--- src/rtl/sipo_desern_if.sv ---
// Serial-in / parallel-out deserialiser bus: serial side driven by the source,
// parallel word and status returned to the consumer.
interface sipo_desern_if #(
    parameter int N = 8
);
    localparam int CW = $clog2(N + 1);

    logic          START;
    logic          SIN;
    logic          SVALID;
    logic [N-1:0]  POUT;
    logic          LOAD;
    logic          BUSY;
    logic [CW-1:0] COUNT;
    logic          ERR;

    modport master (
        output START, SIN, SVALID,
        input  POUT, LOAD, BUSY, COUNT, ERR
    );

    modport slave (
        input  START, SIN, SVALID,
        output POUT, LOAD, BUSY, COUNT, ERR
    );
endinterface

--- src/rtl/sipo_desern.sv ---
// N-bit deserialiser: gathers N qualified serial bits and presents the word on
// POUT with a one-cycle LOAD strobe that feeds a downstream PIPO enable.
module sipo_desern #(
    parameter int N         = 8,
    parameter bit LSB_FIRST = 1'b1
) (
    input  logic         CLK,
    input  logic         n_res,
    sipo_desern_if.slave bus
);
    localparam int CW = $clog2(N + 1);

    typedef enum logic {IDLE, SHIFT} state_t;

    state_t        state, state_nxt;
    logic [N-1:0]  sr, sr_nxt;
    logic [N-1:0]  pout_q, pout_nxt;
    logic [CW-1:0] cnt, cnt_nxt;
    logic          load_q, load_nxt;
    logic          err_q, err_nxt;
    logic          last, done;

    function automatic logic [N-1:0] shift_in(input logic [N-1:0] v, input logic b);
        if (LSB_FIRST) shift_in = {b, v[N-1:1]};
        else           shift_in = {v[N-2:0], b};
    endfunction

    assign last = (cnt == CW'(N - 1));
    assign done = (state == SHIFT) && bus.SVALID && last;

    always_ff @(posedge CLK or negedge n_res) begin
        if (!n_res) begin
            state  <= IDLE;
            sr     <= '0;
            pout_q <= '0;
            cnt    <= '0;
            load_q <= 1'b0;
            err_q  <= 1'b0;
        end else begin
            state  <= state_nxt;
            sr     <= sr_nxt;
            pout_q <= pout_nxt;
            cnt    <= cnt_nxt;
            load_q <= load_nxt;
            err_q  <= err_nxt;
        end
    end

    // A START on the completing bit keeps us in SHIFT for the next frame.
    always_comb begin
        state_nxt = state;
        case (state)
            IDLE:    if (bus.START) state_nxt = SHIFT;
            SHIFT:   if (done && !bus.START) state_nxt = IDLE;
            default: state_nxt = IDLE;
        endcase
    end

    // Completion has priority over START, so the completing bit is never an abort.
    always_comb begin
        sr_nxt   = sr;
        cnt_nxt  = cnt;
        pout_nxt = pout_q;
        load_nxt = 1'b0;
        err_nxt  = err_q;
        if (done) begin
            pout_nxt = shift_in(sr, bus.SIN);
            load_nxt = 1'b1;
            sr_nxt   = '0;
            cnt_nxt  = '0;
        end else if (bus.START) begin
            err_nxt = err_q | (state == SHIFT);
            sr_nxt  = bus.SVALID ? shift_in({N{1'b0}}, bus.SIN) : {N{1'b0}};
            cnt_nxt = bus.SVALID ? CW'(1) : CW'(0);
        end else if ((state == SHIFT) && bus.SVALID) begin
            sr_nxt  = shift_in(sr, bus.SIN);
            cnt_nxt = cnt + CW'(1);
        end
    end

    assign bus.POUT  = pout_q;
    assign bus.LOAD  = load_q;
    assign bus.BUSY  = (state == SHIFT);
    assign bus.COUNT = cnt;
    assign bus.ERR   = err_q;
endmodule

--- src/flat_wrapper.sv ---
// flat-port wrapper written by rule: the top's interface ports become plain ports
module sipo_desern_flat 
#(
    parameter int N         = 8,
    parameter bit LSB_FIRST = 1'b1
)
  (CLK, n_res, bus_START, bus_SIN, bus_SVALID, bus_POUT, bus_LOAD, bus_BUSY, bus_COUNT, bus_ERR);
  sipo_desern_if #(.N(N)) bus_i ();
  input  logic CLK;
  input  logic n_res;
  input wire logic [$bits(bus_i.START)-1:0] bus_START;
  input wire logic [$bits(bus_i.SIN)-1:0] bus_SIN;
  input wire logic [$bits(bus_i.SVALID)-1:0] bus_SVALID;
  output wire logic [$bits(bus_i.POUT)-1:0] bus_POUT;
  output wire logic [$bits(bus_i.LOAD)-1:0] bus_LOAD;
  output wire logic [$bits(bus_i.BUSY)-1:0] bus_BUSY;
  output wire logic [$bits(bus_i.COUNT)-1:0] bus_COUNT;
  output wire logic [$bits(bus_i.ERR)-1:0] bus_ERR;
  assign bus_i.START = bus_START;
  assign bus_i.SIN = bus_SIN;
  assign bus_i.SVALID = bus_SVALID;
  assign bus_POUT = bus_i.POUT;
  assign bus_LOAD = bus_i.LOAD;
  assign bus_BUSY = bus_i.BUSY;
  assign bus_COUNT = bus_i.COUNT;
  assign bus_ERR = bus_i.ERR;
  sipo_desern #(.N(N), .LSB_FIRST(LSB_FIRST)) u_core (.CLK(CLK), .n_res(n_res), .bus(bus_i));
endmodule
--- config.mk ---
export PLATFORM = asap7
export DESIGN_NAME = sipo_desern_flat
export DESIGN_NICKNAME = d
export VERILOG_FILES = /design/src/rtl/sipo_desern_if.sv /design/src/rtl/sipo_desern.sv /design/src/flat_wrapper.sv
export SDC_FILE = /design/constraint.sdc
export NUM_CORES = 1
export LEC_CHECK = 0
export ABC_CLOCK_PERIOD_IN_PS = 270
export BUFFER_PORTS_ARGS = -buffer_cell BUFx2_ASAP7_75t_R
export CORE_MARGIN = 2.5
export CORE_UTILIZATION = 45
export CORNER = TC
export DETAILED_ROUTE_END_ITERATION = 16
export HOLD_SLACK_MARGIN = 10.0
export PLACE_DENSITY = 0.68
export SLEW_MARGIN = 20
export SYNTH_ARGS = -nofsm -noshare
export SYNTH_HDL_FRONTEND = slang
export SYNTH_SLANG_ARGS = --single-unit
--- constraint.sdc ---
# times in ps, capacitances in fF
create_clock -name CLK -period 270 [get_ports CLK]
set_clock_uncertainty 5 [all_clocks]
set_input_delay 67.5 -clock CLK [delete_from_list [all_inputs] [get_ports CLK]]
set_output_delay 67.5 -clock CLK [all_outputs]
set_load 1 [all_outputs]
==> results of run 1 <==
-- report_power, final --
group	switching, mW	internal [mW]
Sequential	0.00284	0.0766
Clock	0.0271	0.0117
Combinational	0.0165	0.0154
-- worst reg2reg max path: stages (launching register included) --
cell	delay, ps
DFFASRHQNx1	72
OR4x1	44
OR3x2	42
INVx4	25
AND2x4	29
AO21x2	15
-- worst paths after layout --
check                           slack (ps)            start             endpoint
max in group asynchronous              213            n_res  u_core.bus.COUNT[2]
worst min-delay path                    21            n_res   u_core.bus.POUT[6]
worst max-delay path                    18  u_core.bus.BUSY             bus_BUSY
worst max register to register          22  u_core.bus.BUSY   u_core.bus.POUT[7]
worst min register to register          50   u_core.bus.ERR       u_core.bus.ERR
min in group CLK                        45        bus_START      u_core.bus.BUSY
-- through the flow --
stage | utilization [%] | hold WS, ps
final | 59.7 | 20.5
after global routing | 59.7 | 22.4
after CTS | 59.7 | 22.5
after detailed placement | 59.0 | 51.2
after global placement | 59.0 | 51.0
after floorplan | - | 41.3
-- sequential cells by signal, indices dropped and copies added, names as in the netlist --
name,flops
u_core.bus.BUSY,1
u_core.bus.LOAD,1
u_core.bus.COUNT,4
u_core.bus.POUT,8
u_core.bus.ERR,1
u_core.sr,7
-- Yosys cell counts --
master and number:
AND2x2 3, AND2x4 1, AND3x1 2, AO21x1 3, AO21x2 1, AO32x1 3
BUFx12f 1, BUFx2 1, BUFx6f 1, DFFASRHQNx1 22, INVx1 19, INVx4 1
NAND2x1 14, OA211x2 1, OA21x2 8, OR3x1 6, OR3x2 1, OR4x1 6
TIEHIx1 1, XNOR2x2 1
-- cells in the final DEF, fill, tap and decap left out --
cell	synthesis	final
AND2x2	3	3
AND2x4	1	1
AND3x1	2	2
AO21x1	3	3
AO21x2	1	1
AO32x1	3	3
BUFx2	1	22
BUFx3	0	3
DFFASRHQNx1	22	22
INVx1	19	19
INVx4	1	1
NAND2x1	14	14
OA211x2	1	1
OA21x2	8	8
OR3x1	6	6
OR3x2	1	1
OR4x1	6	6
TIEHIx1	1	22
XNOR2x2	1	1
-- layout make-up --
type	count	share of cell area, %
Multi-Input combinational cell	50	26.8
Inverter	20	5.07
Clock buffer	3	1.21
Sequential cell	22	46.1
Tie cell	22	5.31
Tap cell	40	6.44
Timing Repair Buffer	22	9.10
-- layer usage --
layer	track usage [%]	vias to the layer above
M2	5.88	512
M5	1.30	0
M3	4.78	42
M4	1.75	15
M7	0	-
M6	0	0
M1	-	372
-- kinds of logic (layout without fill, tap and decap cells) --
family          Yosys count  in the layout  share of synthesized area [%]
other cells               1             22                          0.299
flops                    22             22                           57.0
xor+xnor                  1              1                           1.10
simple gates             33             33                           20.8
buf+inv                  23             45                           9.56
compound gates           16             16                           11.3
==> summary.md, run 1 <==
| Metric | Value |
|---|---|
| Result of the run | complete, no violations |
| Total wirelength of the detailed-routed design | about 250 um |
| Worst IR drop on VDD | roughly 4300 uV |
| Tmin final | around 250 ps |
| Core region area | 30.3 um^2 |
| Synthesized flop and latch total | 22 |
| M4 wire length | 28 um |
| Clock insertion delay at the later pin of the skew report | 47 ps |
| Setup crit start kind | flop |
| Min setup slack post-route | 18.5 ps |
| Count of cells resized by post-cts repair | 0 |
| Placed instance count | 176 |
| Number of non-filler instances in the completed layout | 179 |
| Placed inst area | 17.9 um^2 |
| Worst setup slack after placement | roughly 3.5 ps |
| Max Buffers Root-to-Sink | 2 |
| Vert. Die Dim | between 10 and 15 um |
| Slew of the pin with the lowest slew margin | 95.8 ps |
| Die width | 10.7 um |
| Sequence of cells on the critical path | INVx1 > BUFx2 |
| Number of nets in the layout | 146 |
| Total Negative Setup Slacks | 0 ps |
| Area taken by multi-input logic gates | 4.86 um^2 |
| Topmost layer with routed signal wires | M5 |
| Via total after detailed routing | 941 |
| Required time at the endpoint of the critical path | around 200 ps |
| Count of distinct cell types in the synthesized netlist | 20 |
| Number of sinks on the clock net | 22 |
| Share of the clock period used by the worst path | 93.2% |
| Number of failing setup endpoints in the final timing report | 0 |
| Routed length per instance | 1.41 um |
| Number of detailed-route iterations in the first pass | 2 |
| Share of synthesized area occupied by flip-flops and latches | ~57% |
| Max Freq | 3980 MHz |
| Top Ports | 20 |
| Delay of the slowest cell on the worst path | 72 ps |
| Worst Path Max Fanout | 6 |
| Syn Std Cell Area | ~15 um^2 |
| First-pass GRT wire length | 402 um |
| Number of pins exceeding their max-slew limit in the final report | 0 |
| Proportion of netlist area held by the largest area contributor | 57.0% |
| Post-synthesis cell type with the largest combined area | DFFASRHQNx1 |
| Post-synthesis cell count | 96 |
| Power density over the cells | roughly 8300 nW/um^2 |
| Number of nets with antenna violations after routing | 0 |
| Setup repair after global routing missed its margin | no |
| Endpoint kind of the worst setup timing path | primary output |
| FF/Latch Area | around 8.3 um^2 |
| Number of global-route vias before repair | approximately 870 |
| Final weighted congestion in routability-driven placement | 0.468 |
| Rel. slew slack | between 70% and 80% |
| Initial Utilization | 48.3% |
| Slowest cell on crit path | DFFASRHQNx1 |
| Synthesis-to-layout area growth | 23.7% |
| Worst Reg2Reg Path Length in Cells | 5 |
| PortBufs | 19 |
| Post-route standard cell area excluding fillers | about 18 um^2 |
| Root Buffer | BUFx2 |
| Cell depth of the worst setup path | 2 |
| Half-perimeter wire length of the detailed placement result | 198 um |
| Global-route congestion overflow total | 0 |
| Total GRT Usage | 2.77% |
| Routed wire length on M3 | around 110 um |
| FP Rows | 20 |
| Worst-path clk slew | 35 ps |
| Final number of hold-violating endpoints | 0 |
| Routed M2 length | between 90 and 100 um |
| Critical path start-end classification | reg2out |
| Post-synthesis area per instance | between 0.15 and 0.2 um^2 |
| Pin count of the biggest net entering global routing | 23 |
| Diode count | 0 |
| CP Data Arrival Time | 179 ps |
| Number of design rule violations left after detail routing | 0 |
| Maximum level of the CTS H-tree | 1 |
| Routed via count divided by cell count | 5.26 |
| TritonCTS clock tree | done |
| Total Power Consumption | about 0.15 mW |
| Total Die Area | roughly 110 um^2 |
| Number of DRC markers in iteration 0 | 10 |
| Warnings, synthesis | 1 |
| Number of buffers and inverters on the critical path | 2 |
| Family with the most delay on the worst path | flip-flops |
| Ratio of cells with drive above 1 in the final layout | 30.2% |
| Number of buffers inserted by hold repair at cts | 0 |
| HP Class | in2async |
| Synth area leaders | DFFASRHQNx1, NAND2x1, INVx1, OA21x2, OR4x1 |
| Max Cap Violations | 0 |
| Post-CTS setup buffer count | 0 |
| Leakage power | 11.8 nW |
| Total CTS buffers | 3 |
| Number of fill cells | 175 |
(Power assumes the default switching activity.)
==> run 2, diff against run 1 <==
CORE_UTILIZATION = 54   (was 45)
PLACE_DENSITY = 0.78   (was 0.68)
==> summary.md, run 2 (synthesis gave the netlist of run 1 again) <==
| Metric | Value |
|---|---|
| Number of nets with antenna violations after routing | 0 |
| Number of pins exceeding their max-slew limit in the final report | 0 |
| Sequence of cells on the critical path | INVx1 > BUFx2 |
| Maximum level of the CTS H-tree | 1 |
| Top Ports | 20 |
| Routed M2 length | 92 um |
| Total Power Consumption | 0.149 mW |
| Number of design rule violations left after detail routing | 0 |
| M4 wire length | 35 um |
| Required time at the endpoint of the critical path | 198 ps |
| Routed via count divided by cell count | 5.57 |
| Critical path start-end classification | reg2out |
| Number of global-route vias before repair | 909 |
| Worst-path clk slew | 33 ps |
| Vert. Die Dim | 10.2 um |
| Number of failing setup endpoints in the final timing report | 0 |
| Reg2Reg Setup Slack | 23 ps |
| Number of DRC markers in iteration 0 | 15 |
| Startpoint of the worst setup timing path | u_core.bus.BUSY |
| Total Die Area | 104 um^2 |
| PortBufs | 19 |
| Half-perimeter wire length of the detailed placement result | 206 um |
| Top library cells by usage in the layout, fill and taps aside | BUFx2, DFFASRHQNx1, TIEHIx1, INVx1, NAND2x1 |
| Post-CTS setup buffer count | 0 |
| Worst Reg2Reg Path Length in Cells | 5 |
| Total wirelength of the detailed-routed design | roughly 260 um |
| Count of cells resized by post-cts repair | 0 |
| Flop pwr share | 53.3% |
| Power density over the cells | 8300 nW/um^2 |
| Endpoint kind of the worst setup timing path | primary output |
| Diode count | 0 |
| Max Buffers Root-to-Sink | 2 |
| Routed length per instance | 1.49 um |
| Total Negative Setup Slacks | 0 ps |
| Die width | 10.2 um |
| Number of detailed-route iterations in the first pass | 2 |
| FP Rows | 18 |
| Int Pwr | around 0.10 mW |
| Slowest cell on crit path | DFFASRHQNx1 |
| Delay of the slowest cell on the worst path | just over 70 ps |
| Share of the clock period used by the worst path | between 90% and 100% |
| Max Cap Violations | 0 |
| Number of buffers inserted by hold repair at cts | 0 |
| Result of the run | complete, no violations |
| Final weighted congestion in routability-driven placement | approximately 0.48 |
| Rel. slew slack | a little over two thirds |
| Max Freq | 4000 MHz |
| Ratio of cells with drive above 1 in the final layout | 30.2% |
| Part of the total power dissipated in the clock network | 25.3% |
| Slew of the pin with the lowest slew margin | 94.8 ps |
| Pin count of the biggest net entering global routing | 23 |
| Root Buffer | BUFx2 |
| First-pass GRT wire length | 425 um |
| Synthesis-to-layout area growth | 22.9% |
| Leakage power | ~12 nW |
| Clock insertion delay at the later pin of the skew report | 46 ps |
| HP Class | in2async |
| TritonCTS clock tree | done |
| Switching share of power | between 30% and 40% |
| Tmin final | 250 ps |
| Initial Utilization | 58.7% |
| Setup repair after global routing missed its margin | no |
| Reg2Reg Capture Point | u_core.bus.POUT[7] |
| Net Switching | 0.0456 mW |
| Routed wire length on M3 | 122 um |
| Via total after detailed routing | 975 |
| Core region area | 24.9 um^2 |
| Total GRT Usage | 3.22% |
| Final number of hold-violating endpoints | 0 |
| Worst Path Max Fanout | 6 |
| Max reg flops | 8 |
| Family with the most delay on the worst path | flip-flops |
| Worst IR drop on VDD | 5160 uV |
| Crit Reg-Reg Startpoint | u_core.bus.BUSY |
| Combinational power share | between 20% and 30% |
| Number of sinks on the clock net | 22 |
| Global-route congestion overflow total | 0 |
| Number of buffers and inverters on the critical path | 2 |
| CP Data Arrival Time | 178 ps |
| Number of nets in the layout | 146 |
| Setup crit start kind | flop |
| Total CTS buffers | 3 |
## run 2: worst max path at each step
| stage | to | slack [ps] | cells past startpoint |
|---|---|---|---|
| after floorplan | u_core.bus.POUT[7] | 15 | 7 |
| after global placement | u_core.bus.POUT[7] | 5 | 7 |
| after detailed placement | u_core.bus.POUT[7] | 4 | 7 |
| after CTS | bus_BUSY | 18 | 2 |
| after global routing | bus_BUSY | 9 | 2 |
| final | bus_BUSY | 20 | 2 |
## run 2: power groups by stage
stage | Sequential, mW | Clock, mW | Combinational, mW
after floorplan | 0.0815 | 0 | 0.0198
after global placement | 0.0819 | 0 | 0.0322
after detailed placement | 0.0820 | 0 | 0.0323
after CTS | 0.0797 | 0.0383 | 0.0325
after global routing | 0.0800 | 0.0420 | 0.0342
final | 0.0796 | 0.0377 | 0.0319
## run 2: layout make-up
type / count / area (um^2)
clock buffer: 3 / 0.219
tap: 36 / 1.05
tie: 22 / 0.962
multi-input combinational: 50 / 4.86
timing repair buffer: 22 / 1.65
sequential: 22 / 8.34
fill: 138 / 6.94
inverter: 20 / 0.919
## run 2: per-stage QoR
stage / hold WS (ps) / cell area, um^2 / std cells / setup WS, ps / utilization (%)
after CTS: 22.7 / 18.0 / 175 / 18.2 / 72.2
final: 21.1 / 18.0 / 175 / 20.0 / 72.2
after global placement: 51.0 / 17.8 / 172 / 5.12 / 71.3
after floorplan: 41.3 / 15.6 / 117 / 14.5 / -
after global routing: 19.7 / 18.0 / 175 / 8.88 / 72.2
after detailed placement: 51.8 / 17.8 / 172 / 4.01 / 71.3
## run 2: layer usage
metal / vias to the layer above / global-route usage, % / share of wire, %
M7: - / 0 / 0
M6: 0 / 0 / 0
M5: 0 / 1.44 / 3.8
M4: 11 / 2.14 / 13
M3: 63 / 5.68 / 47
M2: 529 / 6.67 / 35
M1: 372 / - / -
==> run 3, diff against run 2 <==
PLACE_DENSITY = unset   (was 0.78)
PLACE_DENSITY_LB_ADDON = 0.08   (was unset)
==> summary.md, run 3 (synthesis gave the netlist of run 1 again) <==
| Metric | Value |
|---|---|
| Total Negative Setup Slacks | 0 ps |
| Min setup slack post-route | 16.4 ps |
| Routed via count divided by cell count | 5.61 |
| Number of design rule violations left after detail routing | 0 |
| Routed length per instance | 1.45 um |
| Setup repair after global routing missed its margin | no |
| Crit Reg-Reg Startpoint | u_core.bus.BUSY |
| Total CTS buffers | 3 |
| Maximum level of the CTS H-tree | 1 |
| Diode count | 0 |
| Share of the clock period used by the worst path | 93.9% |
| Worst-path clk slew | 35 ps |
| Max Freq | roughly 4000 MHz |
| Clock insertion delay at the later pin of the skew report | around 48 ps |
| Worst setup slack after placement | 3.73 ps |
| First-pass GRT wire length | 397 um |
| Delay of the slowest cell on the worst path | 73 ps |
| Root Buffer | BUFx2 |
| Setup crit start kind | flop |
| Die width | 10.2 um |
| Synthesis-to-layout area growth | 22.9% |
| Critical path start-end classification | reg2out |
| Top Ports | 20 |
| Number of failing setup endpoints in the final timing report | 0 |
| Count of cells resized by post-cts repair | 0 |
| Post-CTS setup buffer count | 0 |
| Final number of hold-violating endpoints | 0 |
| Endpoint kind of the worst setup timing path | primary output |
| Max reg flops | 8 |
| Via total after detailed routing | 982 |
| Power density over the cells | between 8000 and 9000 nW/um^2 |
| Number of non-filler instances in the completed layout | 175 |
| Rel. slew slack | 70.2% |
| Slowest cell on crit path | DFFASRHQNx1 |
| Global-route congestion overflow total | 0 |
| Number of fill cells | 131 |
| Number of nets in the layout | 146 |
| Number of sinks on the clock net | 22 |
| Total Power Consumption | around 0.15 mW |
| Slew of the pin with the lowest slew margin | 95.3 ps |
| CP Data Arrival Time | 181 ps |
| Family with the most delay on the worst path | flip-flops |
| Placed inst area | 17.8 um^2 |
| Number of nets with antenna violations after routing | 0 |
| Total Die Area | 104 um^2 |
| Top library cells by usage in the layout, fill and taps aside | BUFx2, DFFASRHQNx1, TIEHIx1, INVx1, NAND2x1 |
| Final weighted congestion in routability-driven placement | 0.489 |
| Number of buffers and inverters on the critical path | 2 |
| Worst IR drop on VDD | 5210 uV |
| Startpoint of the worst setup timing path | u_core.bus.BUSY |
| Required time at the endpoint of the critical path | 198 ps |
| Initial Utilization | 58.7% |
| Number of global-route vias before repair | 872 |
| Post-route standard cell area excluding fillers | around 18 um^2 |
| Ratio of cells with drive above 1 in the final layout | roughly 30% |
| Reg2Reg Setup Slack | 22 ps |
| Half-perimeter wire length of the detailed placement result | 198 um |
| Max Cap Violations | 0 |
| Worst Path Max Fanout | 6 |
| HP Class | in2async |
| Leakage power | around 12 nW |
| Total GRT Usage | around 3% |
| Number of DRC markers in iteration 0 | 20 |
| Sequence of cells on the critical path | INVx1 > BUFx2 |
| Placed instance count | 172 |
| Tmin final | 254 ps |
| Max Buffers Root-to-Sink | 2 |
| Pin count of the biggest net entering global routing | 23 |
| Utilization after layout | 72.2% |
| Number of buffers inserted by hold repair at cts | 0 |
| Vert. Die Dim | between 10 and 15 um |
| Core region area | 24.9 um^2 |
| TritonCTS clock tree | done |
| Total wirelength of the detailed-routed design | 254 um |
| Result of the run | complete, no violations |
| Number of detailed-route iterations in the first pass | 4 |
| PortBufs | 19 |
| Final hold slack | 20.7 ps |
| Number of pins exceeding their max-slew limit in the final report | 0 |
| FP Rows | 18 |
==> run 3: path summary, 6_finish.rpt <==
| check | end | depth (start not counted) |
|---|---|---|
| min in group CLK | u_core.bus.BUSY | 2 |
| max | bus_BUSY | 2 |
| min reg2reg | u_core.bus.ERR | 1 |
| min | u_core.bus.POUT[3] | 1 |
| max in group asynchronous | u_core.bus.POUT[2] | 1 |
| max reg2reg | u_core.bus.POUT[7] | 5 |
==> run 3: where the power goes <==
group	switching, mW	internal (mW)	total, mW
combinational	0.0165	0.0154	0.0319
clock	0.0269	0.0117	0.0385
sequential	0.00289	0.0766	0.0795
total	0.0463	0.104	0.150
==> run 3: per-layer routing <==
layer | vias to the layer above | GRT usage (%) | wire length [um]
M5 | 0 | 1.56 | 11
M4 | 11 | 2.02 | 32
M6 | 0 | 0 | 0
M7 | - | 0 | 0
M3 | 53 | 5.14 | 114
M1 | 372 | - | -
M2 | 546 | 6.11 | 96
==> run 3: cell type report <==
cell class	instances	area (um^2)	share of cell area, %
clock buffer	3	0.219	1.22
inverter	20	0.919	5.11
multi-input combinational	50	4.86	27.0
sequential	22	8.34	46.4
tap	36	1.05	5.83
tie	22	0.962	5.35
timing repair buffer	22	1.65	9.16
